<file path="src/rtl/aq_dcache_tag_ctrl.sv">
// Tag-array port sequencer: arbitrates LSU lookups, refill writes and the
// CP0 invalidate-all sweep onto the single dcache tag SRAM port.
module aq_dcache_tag_ctrl #(
  parameter int unsigned TAG_LEN    = 28,
  parameter int unsigned SET_NUM    = 64,
  parameter int unsigned STARVE_LIM = 4
) (
  input  logic                forever_cpuclk,
  input  logic                cpurst_b,
  input  logic                cp0_lsu_dcache_inv_req,
  output logic                lsu_dcache_inv_done,
  output logic                ctrl_busy,
  input  logic                rd_req,
  input  logic [11:0]         rd_idx,
  output logic                rd_gnt,
  output logic                rd_data_vld,
  input  logic                wr_req,
  input  logic [11:0]         wr_idx,
  input  logic [3:0]          wr_way,
  input  logic [TAG_LEN-1:0]  wr_tag,
  input  logic                wr_vld,
  output logic                wr_gnt,
  output logic                tag_cen,
  output logic                tag_clk_en,
  output logic                tag_gwen,
  output logic [11:0]         tag_idx,
  output logic [3:0]          tag_way,
  output logic [119:0]        tag_wen,
  output logic [119:0]        tag_din
);

  localparam int unsigned WAYS   = 4;
  localparam int unsigned SLOT_W = 30;
  localparam int unsigned SET_W  = 6;
  localparam int unsigned CNT_W  = (SET_NUM > 1) ? $clog2(SET_NUM) : 1;
  localparam int unsigned STV_W  = $clog2(STARVE_LIM + 1);

  localparam logic [SLOT_W-1:0] VLD_MASK = SLOT_W'(1) << (SLOT_W - 1);
  localparam logic [SLOT_W-1:0] TAG_MASK = SLOT_W'((64'(1) << TAG_LEN) - 64'(1));
  localparam logic [CNT_W-1:0]  CNT_LAST = CNT_W'(SET_NUM - 1);
  localparam logic [STV_W-1:0]  STV_LIM  = STV_W'(STARVE_LIM);

  typedef enum logic [1:0] {
    IDLE = 2'd0,
    INV  = 2'd1,
    DONE = 2'd2
  } state_e;

  state_e             state_q, state_d;
  logic [CNT_W-1:0]   set_cnt_q, set_cnt_d;
  logic [STV_W-1:0]   starve_q, starve_d;
  logic               rd_vld_q;
  logic               sweep_wr;
  logic [SLOT_W-1:0]  wr_slot;

  // State, sweep counter, starvation counter and read-data-valid registers
  always_ff @(posedge forever_cpuclk or negedge cpurst_b) begin
    if (!cpurst_b) begin
      state_q   <= IDLE;
      set_cnt_q <= '0;
      starve_q  <= '0;
      rd_vld_q  <= 1'b0;
    end else begin
      state_q   <= state_d;
      set_cnt_q <= set_cnt_d;
      starve_q  <= starve_d;
      rd_vld_q  <= rd_gnt;
    end
  end

  // Next state, arbitration and array drive for the current cycle
  always_comb begin
    state_d             = state_q;
    set_cnt_d           = set_cnt_q;
    rd_gnt              = 1'b0;
    wr_gnt              = 1'b0;
    sweep_wr            = 1'b0;
    lsu_dcache_inv_done = 1'b0;
    tag_gwen            = 1'b1;
    tag_idx             = '0;
    tag_way             = '0;
    tag_wen             = '1;
    tag_din             = '0;
    wr_slot             = {wr_vld, 29'(wr_tag)};

    unique case (state_q)
      IDLE: begin
        if (cp0_lsu_dcache_inv_req) begin
          state_d   = INV;
          set_cnt_d = '0;
        end else if (rd_req && (!wr_req || (starve_q == STV_LIM))) begin
          rd_gnt = 1'b1;
        end else if (wr_req) begin
          wr_gnt = 1'b1;
        end
      end
      INV: begin
        sweep_wr  = 1'b1;
        set_cnt_d = set_cnt_q + CNT_W'(1);
        if (set_cnt_q == CNT_LAST) state_d = DONE;
      end
      DONE: begin
        lsu_dcache_inv_done = 1'b1;
        state_d             = IDLE;
      end
      default: state_d = IDLE;
    endcase

    if (rd_gnt) begin
      tag_idx = rd_idx;
      tag_way = 4'b1111;
    end else if (wr_gnt) begin
      tag_idx  = wr_idx;
      tag_way  = wr_way;
      tag_gwen = 1'b0;
      for (int w = 0; w < WAYS; w++) begin
        tag_din[w*SLOT_W +: SLOT_W] = wr_slot;
        if (wr_way[w]) tag_wen[w*SLOT_W +: SLOT_W] = ~(VLD_MASK | TAG_MASK);
      end
    end else if (sweep_wr) begin
      tag_idx  = {SET_W'(set_cnt_q), 6'b0};
      tag_way  = 4'b1111;
      tag_gwen = 1'b0;
      for (int w = 0; w < WAYS; w++) begin
        tag_wen[w*SLOT_W +: SLOT_W] = ~VLD_MASK;
      end
    end

    if (rd_req && !rd_gnt) begin
      starve_d = (starve_q == STV_LIM) ? starve_q : starve_q + STV_W'(1);
    end else begin
      starve_d = '0;
    end
  end

  // Array enables follow any access; status outputs come straight from registers
  assign tag_clk_en  = rd_gnt | wr_gnt | sweep_wr;
  assign tag_cen     = ~tag_clk_en;
  assign rd_data_vld = rd_vld_q;
  assign ctrl_busy   = (state_q == INV) || (state_q == DONE);

endmodule

</file>
<file path="config.mk">
export PLATFORM = asap7
export DESIGN_NAME = aq_dcache_tag_ctrl
export DESIGN_NICKNAME = d
export VERILOG_FILES = /design/src/rtl/aq_dcache_tag_ctrl.sv
export SDC_FILE = /design/constraint.sdc
export NUM_CORES = 1
export LEC_CHECK = 0
export ABC_AREA = 1
export BUFFER_PORTS_ARGS = -buffer_cell BUFx2_ASAP7_75t_R
export CORE_AREA = 0.5 0.5 10.7 10.9
export CORNER = TC
export DETAILED_ROUTE_END_ITERATION = 10
export DIE_AREA = 0 0 11.2 11.4
export PLACE_DENSITY = 0.79
export SYNTH_ARGS = -nofsm -noshare
export SYNTH_HDL_FRONTEND = slang
export SYNTH_SLANG_ARGS = --single-unit
</file>
<file path="constraint.sdc">
# times in ps, capacitances in fF
create_clock -name forever_cpuclk -period 406 [get_ports forever_cpuclk]
set_clock_uncertainty 15 [all_clocks]
set_input_delay 81.2 -clock forever_cpuclk [delete_from_list [all_inputs] [get_ports forever_cpuclk]]
set_output_delay 81.2 -clock forever_cpuclk [all_outputs]
set_load 0.5 [all_outputs]
</file>
==> results of run 1 <==
## metrics by stage
stage,util (%),instances
final,44.9,581
after global routing,44.9,581
after CTS,44.7,581
after detailed placement,44.0,574
after global placement,44.0,574
after floorplan,-,385
## cells in the final DEF (no fill, tap or decap)
master and n:
OR2x2 1, AND2x4 1, INVx1 25, AND3x2 4, XOR2x2 1, NAND2x1 4
INVx2 1, OAI22x1 6, AO21x1 4, NOR2x2 1, AO32x1 1, NAND3x2 1
AO22x1 1, NOR3x1 1, AND3x1 35, TIELOx1 4, NAND3x1 9, BUFx3 5
BUFx12f 1, INVx8 1, OAI21x1 4, OA21x2 3, BUFx2 320, BUFx4f 1
AND4x2 1, NAND2x2 16, AND2x2 7, AOI21x1 8, NOR2x1 5, BUFx6f 5
TIEHIx1 16, DFFASRHQNx1 12
## power by group through the flow
| stage | registers, uW | logic (uW) | clock network [uW] |
|---|---|---|---|
| global placement | 48.4 | 227 | 0 |
| detailed placement | 49.0 | 230 | 0 |
| global route | 48.5 | 245 | 19.3 |
| floorplan | 47.7 | 164 | 0 |
| finish | 48.0 | 234 | 18.6 |
| CTS | 47.9 | 235 | 18.5 |
## logic make-up (layout without fill, tap and decap cells)
group / count (synthesis) / count (layout) / synth area share, %
AO/OA/AOI/OAI: 27 / 27 / 9.26
XOR/XNOR: 1 / 1 / 0.467
buffers and inverters: 239 / 359 / 49.0
flip-flops: 12 / 12 / 13.3
other: 2 / 20 / 0.255
AND/OR/NAND/NOR: 86 / 86 / 27.7
## worst max path at each step
stage / endpoint / from / cells after the start / slack (ps)
2_1_floorplan: tag_wen[29] / starve_q[0] / 5 / 46
3_3_place_gp: tag_idx[11] / cp0_lsu_dcache_inv_req / 8 / 18
3_5_place_dp: tag_idx[9] / cp0_lsu_dcache_inv_req / 8 / 13
4_1_cts: tag_din[115] / state_q[0] / 4 / 2
5_1_grt: tag_wen[119] / starve_q[1] / 6 / -7
6_report: tag_wen[119] / starve_q[1] / 6 / 4
## cell type report
type	instances	area [sq um]
Timing Repair Buffer	329	24.7
Clock buffer	3	0.219
Multi-Input combinational cell	114	12.9
Fill cell	535	57.4
Sequential cell	12	4.55
Tie cell	20	0.875
Inverter	27	1.30
Tap cell	76	2.22
## state kept, by name, indices dropped and copies added (netlist names)
register,flops
starve_q,3
state_q,2
set_cnt_q,6
rd_data_vld,1
## timing repair
action / 4_1_cts / 5_1_grt
gates resized for setup: 1 / 7
endpoints found under the setup margin: 152 / 155
setup buffers: 4 / 0
pin swaps: 2 / 1
## layer usage
metal / up-vias / global-route usage [%] / wire [um]
M7: - / 0 / 0
M6: 0 / 0 / 0
M5: 0 / 5.29 / 106
M4: 189 / 7.03 / 196
M3: 390 / 15.4 / 400
M2: 1428 / 15.5 / 288
M1: 1203 / - / -
==> impl_metrics.json, run 1 <==
{
  "dp_slack_ps": 13.0,
  "rsz0062_at_grt": "true",
  "cp.required_ps": 310,
  "fmax_mhz": 2490,
  "worst_setup_path_end_kind": "output pin",
  "power_frac_clock_pct": 6.2,
  "layout-drive-gt1-share_pct": 73.3,
  "max_stage_delay_ps": 70,
  "io_pins": 326,
  "timing.setup.tns_ps": 0,
  "slowest_stage": "DFFASRHQNx1",
  "cts_root_buffer": "BUFx2",
  "yosysTopAreaCellShare_pct": 44.6,
  "syn_avg_cell_area_sq_um": 0.0935,
  "min_path_type": "primary input to asynchronous set/reset pin",
  "crit_family": "simple AND/OR/NAND/NOR gates",
  "intPower_uw": 171,
  "cp_max_fo": 30,
  "crit_type": "flip-flop to output pin",
  "synthesis.area_sq_um": 34.3,
  "ys.flop_type": "DFFASRHQNx1",
  "finalInstanceArea_sq_um": 46.7,
  "gp_congestion": 0.555,
  "ctsHtreeMaxLevel": 1,
  "yosysMostFrequentCell": "BUFx2",
  "p_comb_share_pct": 77.8,
  "p_leak_uw": 0.0542,
  "drv_cap": 0,
  "worstPathCellList": "NAND2x2, OAI21x1, NAND2x2, NAND3x2, AND2x2, BUFx2",
  "path_buf_inv": 1,
  "core_sq_um": 104,
  "p_switching_uw": 130,
  "grt_max_degree": 31,
  "start_kind": "flip-flop",
  "cts_buffers": 3,
  "port_buffers": 317,
  "overflow": 0,
  "place_area_sq_um": 45.8,
  "setup_viol": 0,
  "start_util_pct": 33.0,
  "detail_route.wl_per_cell_um": 1.71,
  "slew_viol_final": 0,
  "crit_top_cell": "NAND2x2",
  "cts_hold_buffers": 0,
  "yosysWarnings": 1,
  "grt_use_total_pct": 8.68,
  "drcViolationCount": 0,
  "yosysSeqAreaShare_pct": 13.3,
  "ys_types": 28,
  "r2r-start": "state_q[0]",
  "powerDensity_nw_per_um2": 6430,
  "rows": 38,
  "clkTransAtPathRegs_ps": 22,
  "period_share_pct": 99.1,
  "cts.sinks": 12,
  "nNetsFinal": 569,
  "r2r_cells": 4,
  "netlist_instances": 367,
  "wirelength_um": 992,
  "drt_iter0_markers": 25,
  "status": "finished, final reports clean",
  "r2r_slack_ps": 163,
  "fin_crit_ps": 402,
  "clockBufferDepth": 2,
  "yosys.area.top_type": "BUFx2",
  "via_per_inst": 5.52,
  "vias": 3210,
  "clk-insertion-delay-late_ps": 40,
  "die_height_um": 11.4,
  "timing.hold.ws_ps": 22.1,
  "ys_ff_latch": 12,
  "max_slew.worst_pin.slew_ps": 103,
  "die_w_um": 11.2,
  "grt_pass1_vias": 3190,
  "ant_nets": 0,
  "netSwitchingFraction_pct": 43.2,
  "ir_drop_v": 0.00168,
  "power_uw": 300,
  "timing.rr.end": "set_cnt_q[1]",
  "setup_ws_ps": 3.62,
  "antenna_cells": 0,
  "grt_pass1_wl_um": 1470,
  "syn_to_final_growth_pct": 36.2,
  "die_area_sq_um": 128,
  "final_hold_viol_count": 0,
  "relSlewSlack_pct": 67.8,
  "dp_hpwl_um": 897,
  "arrival_ps": 306,
  "netlist_top_cells_area": "BUFx2 45%, DFFASRHQNx1 13%, AND3x1 9.9%",
  "synthArstFlopShare_pct": 100,
  "dr.pass1.iters": 3,
  "cts_tree": "done",
  "pwr-share-seq_pct": 16.0,
  "netlist_top_cells_count": "210 x BUFx2, 39 x AND3x1, 26 x INVx1"
}
No activity file was read; power rests on OpenSTA's default activity.
==> run 2: changes to the inputs <==
--- a/config.mk
+++ b/config.mk
@@ -7,11 +7,13 @@
 export LEC_CHECK = 0
 export ABC_AREA = 1
 export BUFFER_PORTS_ARGS = -buffer_cell BUFx2_ASAP7_75t_R
+export CAP_MARGIN = 25
 export CORE_AREA = 0.5 0.5 10.7 10.9
 export CORNER = TC
 export DETAILED_ROUTE_END_ITERATION = 10
 export DIE_AREA = 0 0 11.2 11.4
 export PLACE_DENSITY = 0.79
+export RECOVER_POWER = 50
 export SYNTH_ARGS = -nofsm -noshare
 export SYNTH_HDL_FRONTEND = slang
 export SYNTH_SLANG_ARGS = --single-unit
==> run 2 against run 1 <==
Net effect: sequential power about the same; count of clock-buffer cells in the layout is the same; die area unchanged; setup slack about the same; cell area down 0.19%; via count is essentially flat; non-clock buffer count did not move; worst hold slack better by 0.24 ps; register-to-register slack got worse by 7 ps; sequential share of layout area hardly changed; routed wire length increased by 0.10%.
==> impl_metrics.json, run 2 (same netlist as run 1, synthesis figures left out) <==
{
  "vias": 3209,
  "largest-register": "set_cnt_q",
  "largest_reg_flops": 6,
  "syn_to_final_growth_pct": 35.9,
  "setup_viol": 0,
  "fin_crit_ps": 402,
  "worstPathCellList": "NAND2x2, OAI21x1, NAND2x2, NAND3x2, AND2x2, BUFx2",
  "core_sq_um": 104,
  "antenna_cells": 0,
  "crit_type": "flip-flop to output pin",
  "arrival_ps": 306,
  "nNetsFinal": 569,
  "start_util_pct": 33.0,
  "start_kind": "flip-flop",
  "max_slew.worst_pin.slew_ps": 103,
  "p_leak_uw": 0.0540,
  "clockBufferDepth": 2,
  "pwr-share-seq_pct": 16.1,
  "setup_ws_ps": 3.65,
  "dp_slack_ps": 13.0,
  "slew_viol_final": 0,
  "worst_setup_path_end_kind": "output pin",
  "grt_pass1_wl_um": 1470,
  "layout_commonest_cell": "BUFx2",
  "drv_cap": 0,
  "timing.hold.ws_ps": 22.4,
  "min_path_type": "primary input to asynchronous set/reset pin",
  "port_buffers": 317,
  "cts.sinks": 12,
  "p_switching_uw": 129,
  "die_height_um": 11.4,
  "period_share_pct": 99.1,
  "finalInstanceArea_sq_um": 46.7,
  "layout-drive-gt1-share_pct": 73.3,
  "grt_use_total_pct": 8.68,
  "rsz0062_at_grt": "true",
  "intPower_uw": 169,
  "timing.setup.tns_ps": 0,
  "die_area_sq_um": 128,
  "grt_pass1_vias": 3190,
  "dr.pass1.iters": 3,
  "relSlewSlack_pct": 67.8,
  "ctsHtreeMaxLevel": 1,
  "postLayoutCoreUtil_pct": 44.8,
  "drcViolationCount": 0,
  "ir_drop_v": 0.00166,
  "via_per_inst": 5.52,
  "gp_congestion": 0.555,
  "detail_route.wl_per_cell_um": 1.71,
  "cts_root_buffer": "BUFx2",
  "grt_max_degree": 31,
  "ant_nets": 0,
  "reg.largest.list": "set_cnt_q x6, starve_q x3, state_q x2",
  "p_comb_share_pct": 77.7,
  "place_area_sq_um": 45.8,
  "max_stage_delay_ps": 70,
  "clkTransAtPathRegs_ps": 22,
  "drt_iter0_markers": 25,
  "power_frac_clock_pct": 6.2,
  "cp.required_ps": 310,
  "slowest_stage": "DFFASRHQNx1",
  "dp_hpwl_um": 897,
  "cts_tree": "done",
  "netSwitchingFraction_pct": 43.4,
  "fmax_mhz": 2490,
  "powerDensity_nw_per_um2": 6390,
  "fillers": 536,
  "most-common-layout-cells": "322 x BUFx2, 35 x AND3x1, 25 x INVx1",
  "rows": 38,
  "die_w_um": 11.2,
  "io_pins": 326,
  "cp_max_fo": 30,
  "cts_buffers": 3,
  "crit_top_cell": "NAND2x2",
  "wirelength_um": 993,
  "overflow": 0,
  "final_hold_viol_count": 0,
  "cts_hold_buffers": 0,
  "clk-insertion-delay-late_ps": 40,
  "status": "finished, final reports clean"
}
[run 2: final cells by class]
class	instances	area, sq um	area share [%]
Clock buffer	3	0.219	0.469
Tap cell	76	2.22	4.75
Sequential cell	12	4.55	9.75
Timing Repair Buffer	329	24.6	52.8
Multi-Input combinational cell	114	12.9	27.6
Tie cell	20	0.875	1.88
Inverter	27	1.30	2.78
[run 2: layer usage]
| metal | wire length [um] | track usage, % |
|---|---|---|
| M2 | 288 | 15.5 |
| M6 | 0 | 0 |
| M5 | 106 | 5.29 |
| M7 | 0 | 0 |
| M3 | 403 | 15.4 |
| M4 | 194 | 7.03 |
[run 2: power groups by stage]
| stage | Clock (uW) | Sequential (uW) | Combinational [uW] |
|---|---|---|---|
| CTS | 18.5 | 47.9 | 235 |
| global placement | 0 | 48.4 | 227 |
| global route | 19.3 | 48.5 | 243 |
| floorplan | 0 | 47.7 | 164 |
| detailed placement | 0 | 49.0 | 230 |
| finish | 18.5 | 47.9 | 232 |
[run 2: worst paths after layout]
check	startpoint	to	slack [ps]	cells after the start
worst min register to register	set_cnt_q[4]	set_cnt_q[4]	43	1
worst max-delay path	starve_q[1]	tag_wen[119]	4	6
min in group forever_cpuclk	set_cnt_q[4]	set_cnt_q[4]	43	1
worst max register to register	state_q[1]	set_cnt_q[4]	156	6
worst min-delay path	cpurst_b	set_cnt_q[2]	22	1
max in group asynchronous	cpurst_b	starve_q[2]	333	1
[run 2: timing repair]
action	4_1_cts	5_1_grt
setup endpoints to repair	152	155
gates resized for setup	1	7
setup buffers	4	0
pin swaps	2	1
[run 2: metrics by stage]
step | power, uW | instances
after global routing | 311 | 581
after CTS | 301 | 581
after floorplan | 211 | 385
after global placement | 275 | 574
after detailed placement | 279 | 574
final | 298 | 581
[run 2: worst max-delay path: cells and delay by family (launching register included)]
| family | cells | cell delay (ps) |
|---|---|---|
| AOI/OAI and AO/OA | 1 | 25 |
| and+or+nand+nor | 4 | 149 |
| buffers and inverters | 1 | 17 |
| DFF | 1 | 70 |
==> run 3: changes to the inputs <==
--- a/constraint.sdc
+++ b/constraint.sdc
@@ -3,4 +3,4 @@
 set_clock_uncertainty 15 [all_clocks]
 set_input_delay 81.2 -clock forever_cpuclk [delete_from_list [all_inputs] [get_ports forever_cpuclk]]
 set_output_delay 81.2 -clock forever_cpuclk [all_outputs]
-set_load 0.5 [all_outputs]
+set_load 10 [all_outputs]
==> run 3 against run 2 <==
Net effect: the flow now finishes with violations (negative setup slack); critical path depth unchanged; non-clock buffer count up 9; cell count up 1.9%; worst hold slack worse by 2.1 ps; utilization up 4.4 points; sequential cell count unchanged; sequential power about the same; register-to-register slack worse by 11 ps; cell area up 9.8%; count of clock-buffer cells in the layout up 1; critical endpoint is now tag_wen[110]; highest routed layer unchanged; fmax down 2.6%.
==> impl_metrics.json, run 3 (same netlist as run 1, synthesis figures left out) <==
{
  "p_switching_uw": 416,
  "core_sq_um": 104,
  "timing.hold.ws_ps": 20.2,
  "failed_checks": "negative setup slack",
  "drv_cap": 0,
  "detail_route.wl_per_cell_um": 1.86,
  "start_kind": "flip-flop",
  "place_inst": 578,
  "crit_top_cell": "NAND2x2",
  "ir_drop_v": 0.00478,
  "final_cells": 592,
  "gp_congestion": 0.553,
  "final_hold_viol_count": 0,
  "die_area_sq_um": 128,
  "overflow": 0,
  "nNetsFinal": 579,
  "status": "finished, violations left",
  "cp.required_ps": 310,
  "layout_commonest_cell": "BUFx3",
  "fmax_mhz": 2420,
  "power_uw": 628,
  "power_frac_clock_pct": 4.5,
  "cts_hold_buffers": 0,
  "arrival_ps": 317,
  "netSwitchingFraction_pct": 66.2,
  "fillers": 564,
  "grt_pass1_wl_um": 1590,
  "cts_buffers": 3,
  "port_buffers": 317,
  "min_path_type": "primary input to asynchronous set/reset pin",
  "layout-drive-gt1-share_pct": 78.5,
  "slowest_stage": "DFFASRHQNx1",
  "most-common-layout-cells": "175 x BUFx3, 149 x BUFx2, 29 x AND3x2",
  "worst_setup_path_end_kind": "output pin",
  "period_share_pct": 102,
  "p_leak_uw": 0.0692,
  "cp_max_fo": 20,
  "largest-register": "set_cnt_q",
  "cts_root_buffer": "BUFx2",
  "reg.largest.list": "set_cnt_q x6, starve_q x3, state_q x2",
  "wirelength_um": 1100,
  "worstPathCellList": "NAND2x2, OAI21x1, NAND2x2, NAND3x2, BUFx6f, BUFx2",
  "cts_tree": "done",
  "die_w_um": 11.2,
  "clkTransAtPathRegs_ps": 25,
  "rows": 38,
  "dp_hpwl_um": 946,
  "dr.pass1.iters": 2,
  "relSlewSlack_pct": 73.3,
  "pwr-share-seq_pct": 7.6,
  "p_comb_share_pct": 87.9,
  "clk-insertion-delay-late_ps": 42,
  "intPower_uw": 213,
  "via_per_inst": 5.62,
  "ant_nets": 0,
  "max_stage_delay_ps": 72,
  "grt_pass1_vias": 3197,
  "ctsHtreeMaxLevel": 1,
  "io_pins": 326,
  "drcViolationCount": 0,
  "grt_use_total_pct": 9.62,
  "rsz0062_at_grt": "true",
  "vias": 3326,
  "antenna_cells": 0,
  "die_height_um": 11.4,
  "setup_ws_ps": -6.98,
  "fin_crit_ps": 413,
  "crit_type": "flip-flop to output pin",
  "powerDensity_nw_per_um2": 12300,
  "cts.sinks": 12,
  "start_util_pct": 33.0,
  "max_slew.worst_pin.slew_ps": 85.3,
  "syn_to_final_growth_pct": 49.2,
  "clockBufferDepth": 2,
  "setup_viol": 72,
  "slew_viol_final": 0,
  "grt_max_degree": 31,
  "largest_reg_flops": 6,
  "drt_iter0_markers": 61
}
-- run 3: cell types whose count changed in the layout (fill, tap and decap cells not counted), moves of 10 or more --
cell	previous run	this run
AND3x1	35	10
BUFx3	3	175
BUFx2	322	149
AND3x2	4	29
BUFx6f	5	15
-- run 3: stage by stage --
stage               TNS (ps)  util [%]  area [sq um]  setup slack, ps
floorplan              -1778         -          35.7            -32.5
global placement           0      44.9          46.7             16.7
detailed placement         0      44.9          46.7             13.5
CTS                    -44.2      48.4          50.4            -4.07
global route           -1108      49.2          51.2            -14.0
finish                  -223      49.2          51.2            -6.98
-- run 3: worst paths after layout --
check	startpoint	endpoint	slack, ps	cells past startpoint
hold / removal	cpurst_b	rd_data_vld	20	1
setup reg to reg	state_q[1]	starve_q[2]	145	6
setup / recovery	starve_q[1]	tag_wen[110]	-7	6
hold reg to reg	set_cnt_q[4]	set_cnt_q[4]	42	1
max in group asynchronous	cpurst_b	starve_q[2]	336	1
min in group forever_cpuclk	set_cnt_q[4]	set_cnt_q[4]	42	1
-- run 3: per-layer routing --
layer	routed length (um)	share of wire, %	up-vias	global-route usage, %
M1	-	-	1224	-
M2	335	30	1500	17.4
M3	433	39	422	16.7
M4	234	21	180	9.06
M5	100	9.1	0	4.91
M6	0	0	0	0
M7	0	0	-	0
-- run 3: power groups by stage --
stage               clock network, uW  logic [uW]  registers (uW)
floorplan                           0         451            47.7
global route                     28.9         565            48.3
CTS                              27.9         546            47.7
detailed placement                  0         523            48.6
global placement                    0         519            48.4
finish                           28.1         552            47.9
-- run 3: critical path: cells and delay by family, from the launching register on --
kind | cells | cell delay [ps]
DFF | 1 | 72
buffers and inverters | 2 | 74
AOI/OAI and AO/OA | 1 | 30
and+or+nand+nor | 3 | 94
-- run 3: timing repair --
action,in CTS,in global routing
gates resized for setup,170,29
pin swaps,10,15
setup endpoints to repair,176,191
setup buffers,6,1
gates cloned,1,2
-- run 3: area by class of cell --
cell class / count / area, sq um / share of cell area, %
tap: 76 / 2.22 / 4.33
clock buffer: 4 / 0.394 / 0.769
sequential: 12 / 4.55 / 8.88
timing repair buffer: 338 / 28.4 / 55.4
tie: 20 / 0.875 / 1.71
inverter: 27 / 1.30 / 2.53
multi-input combinational: 115 / 13.5 / 26.4
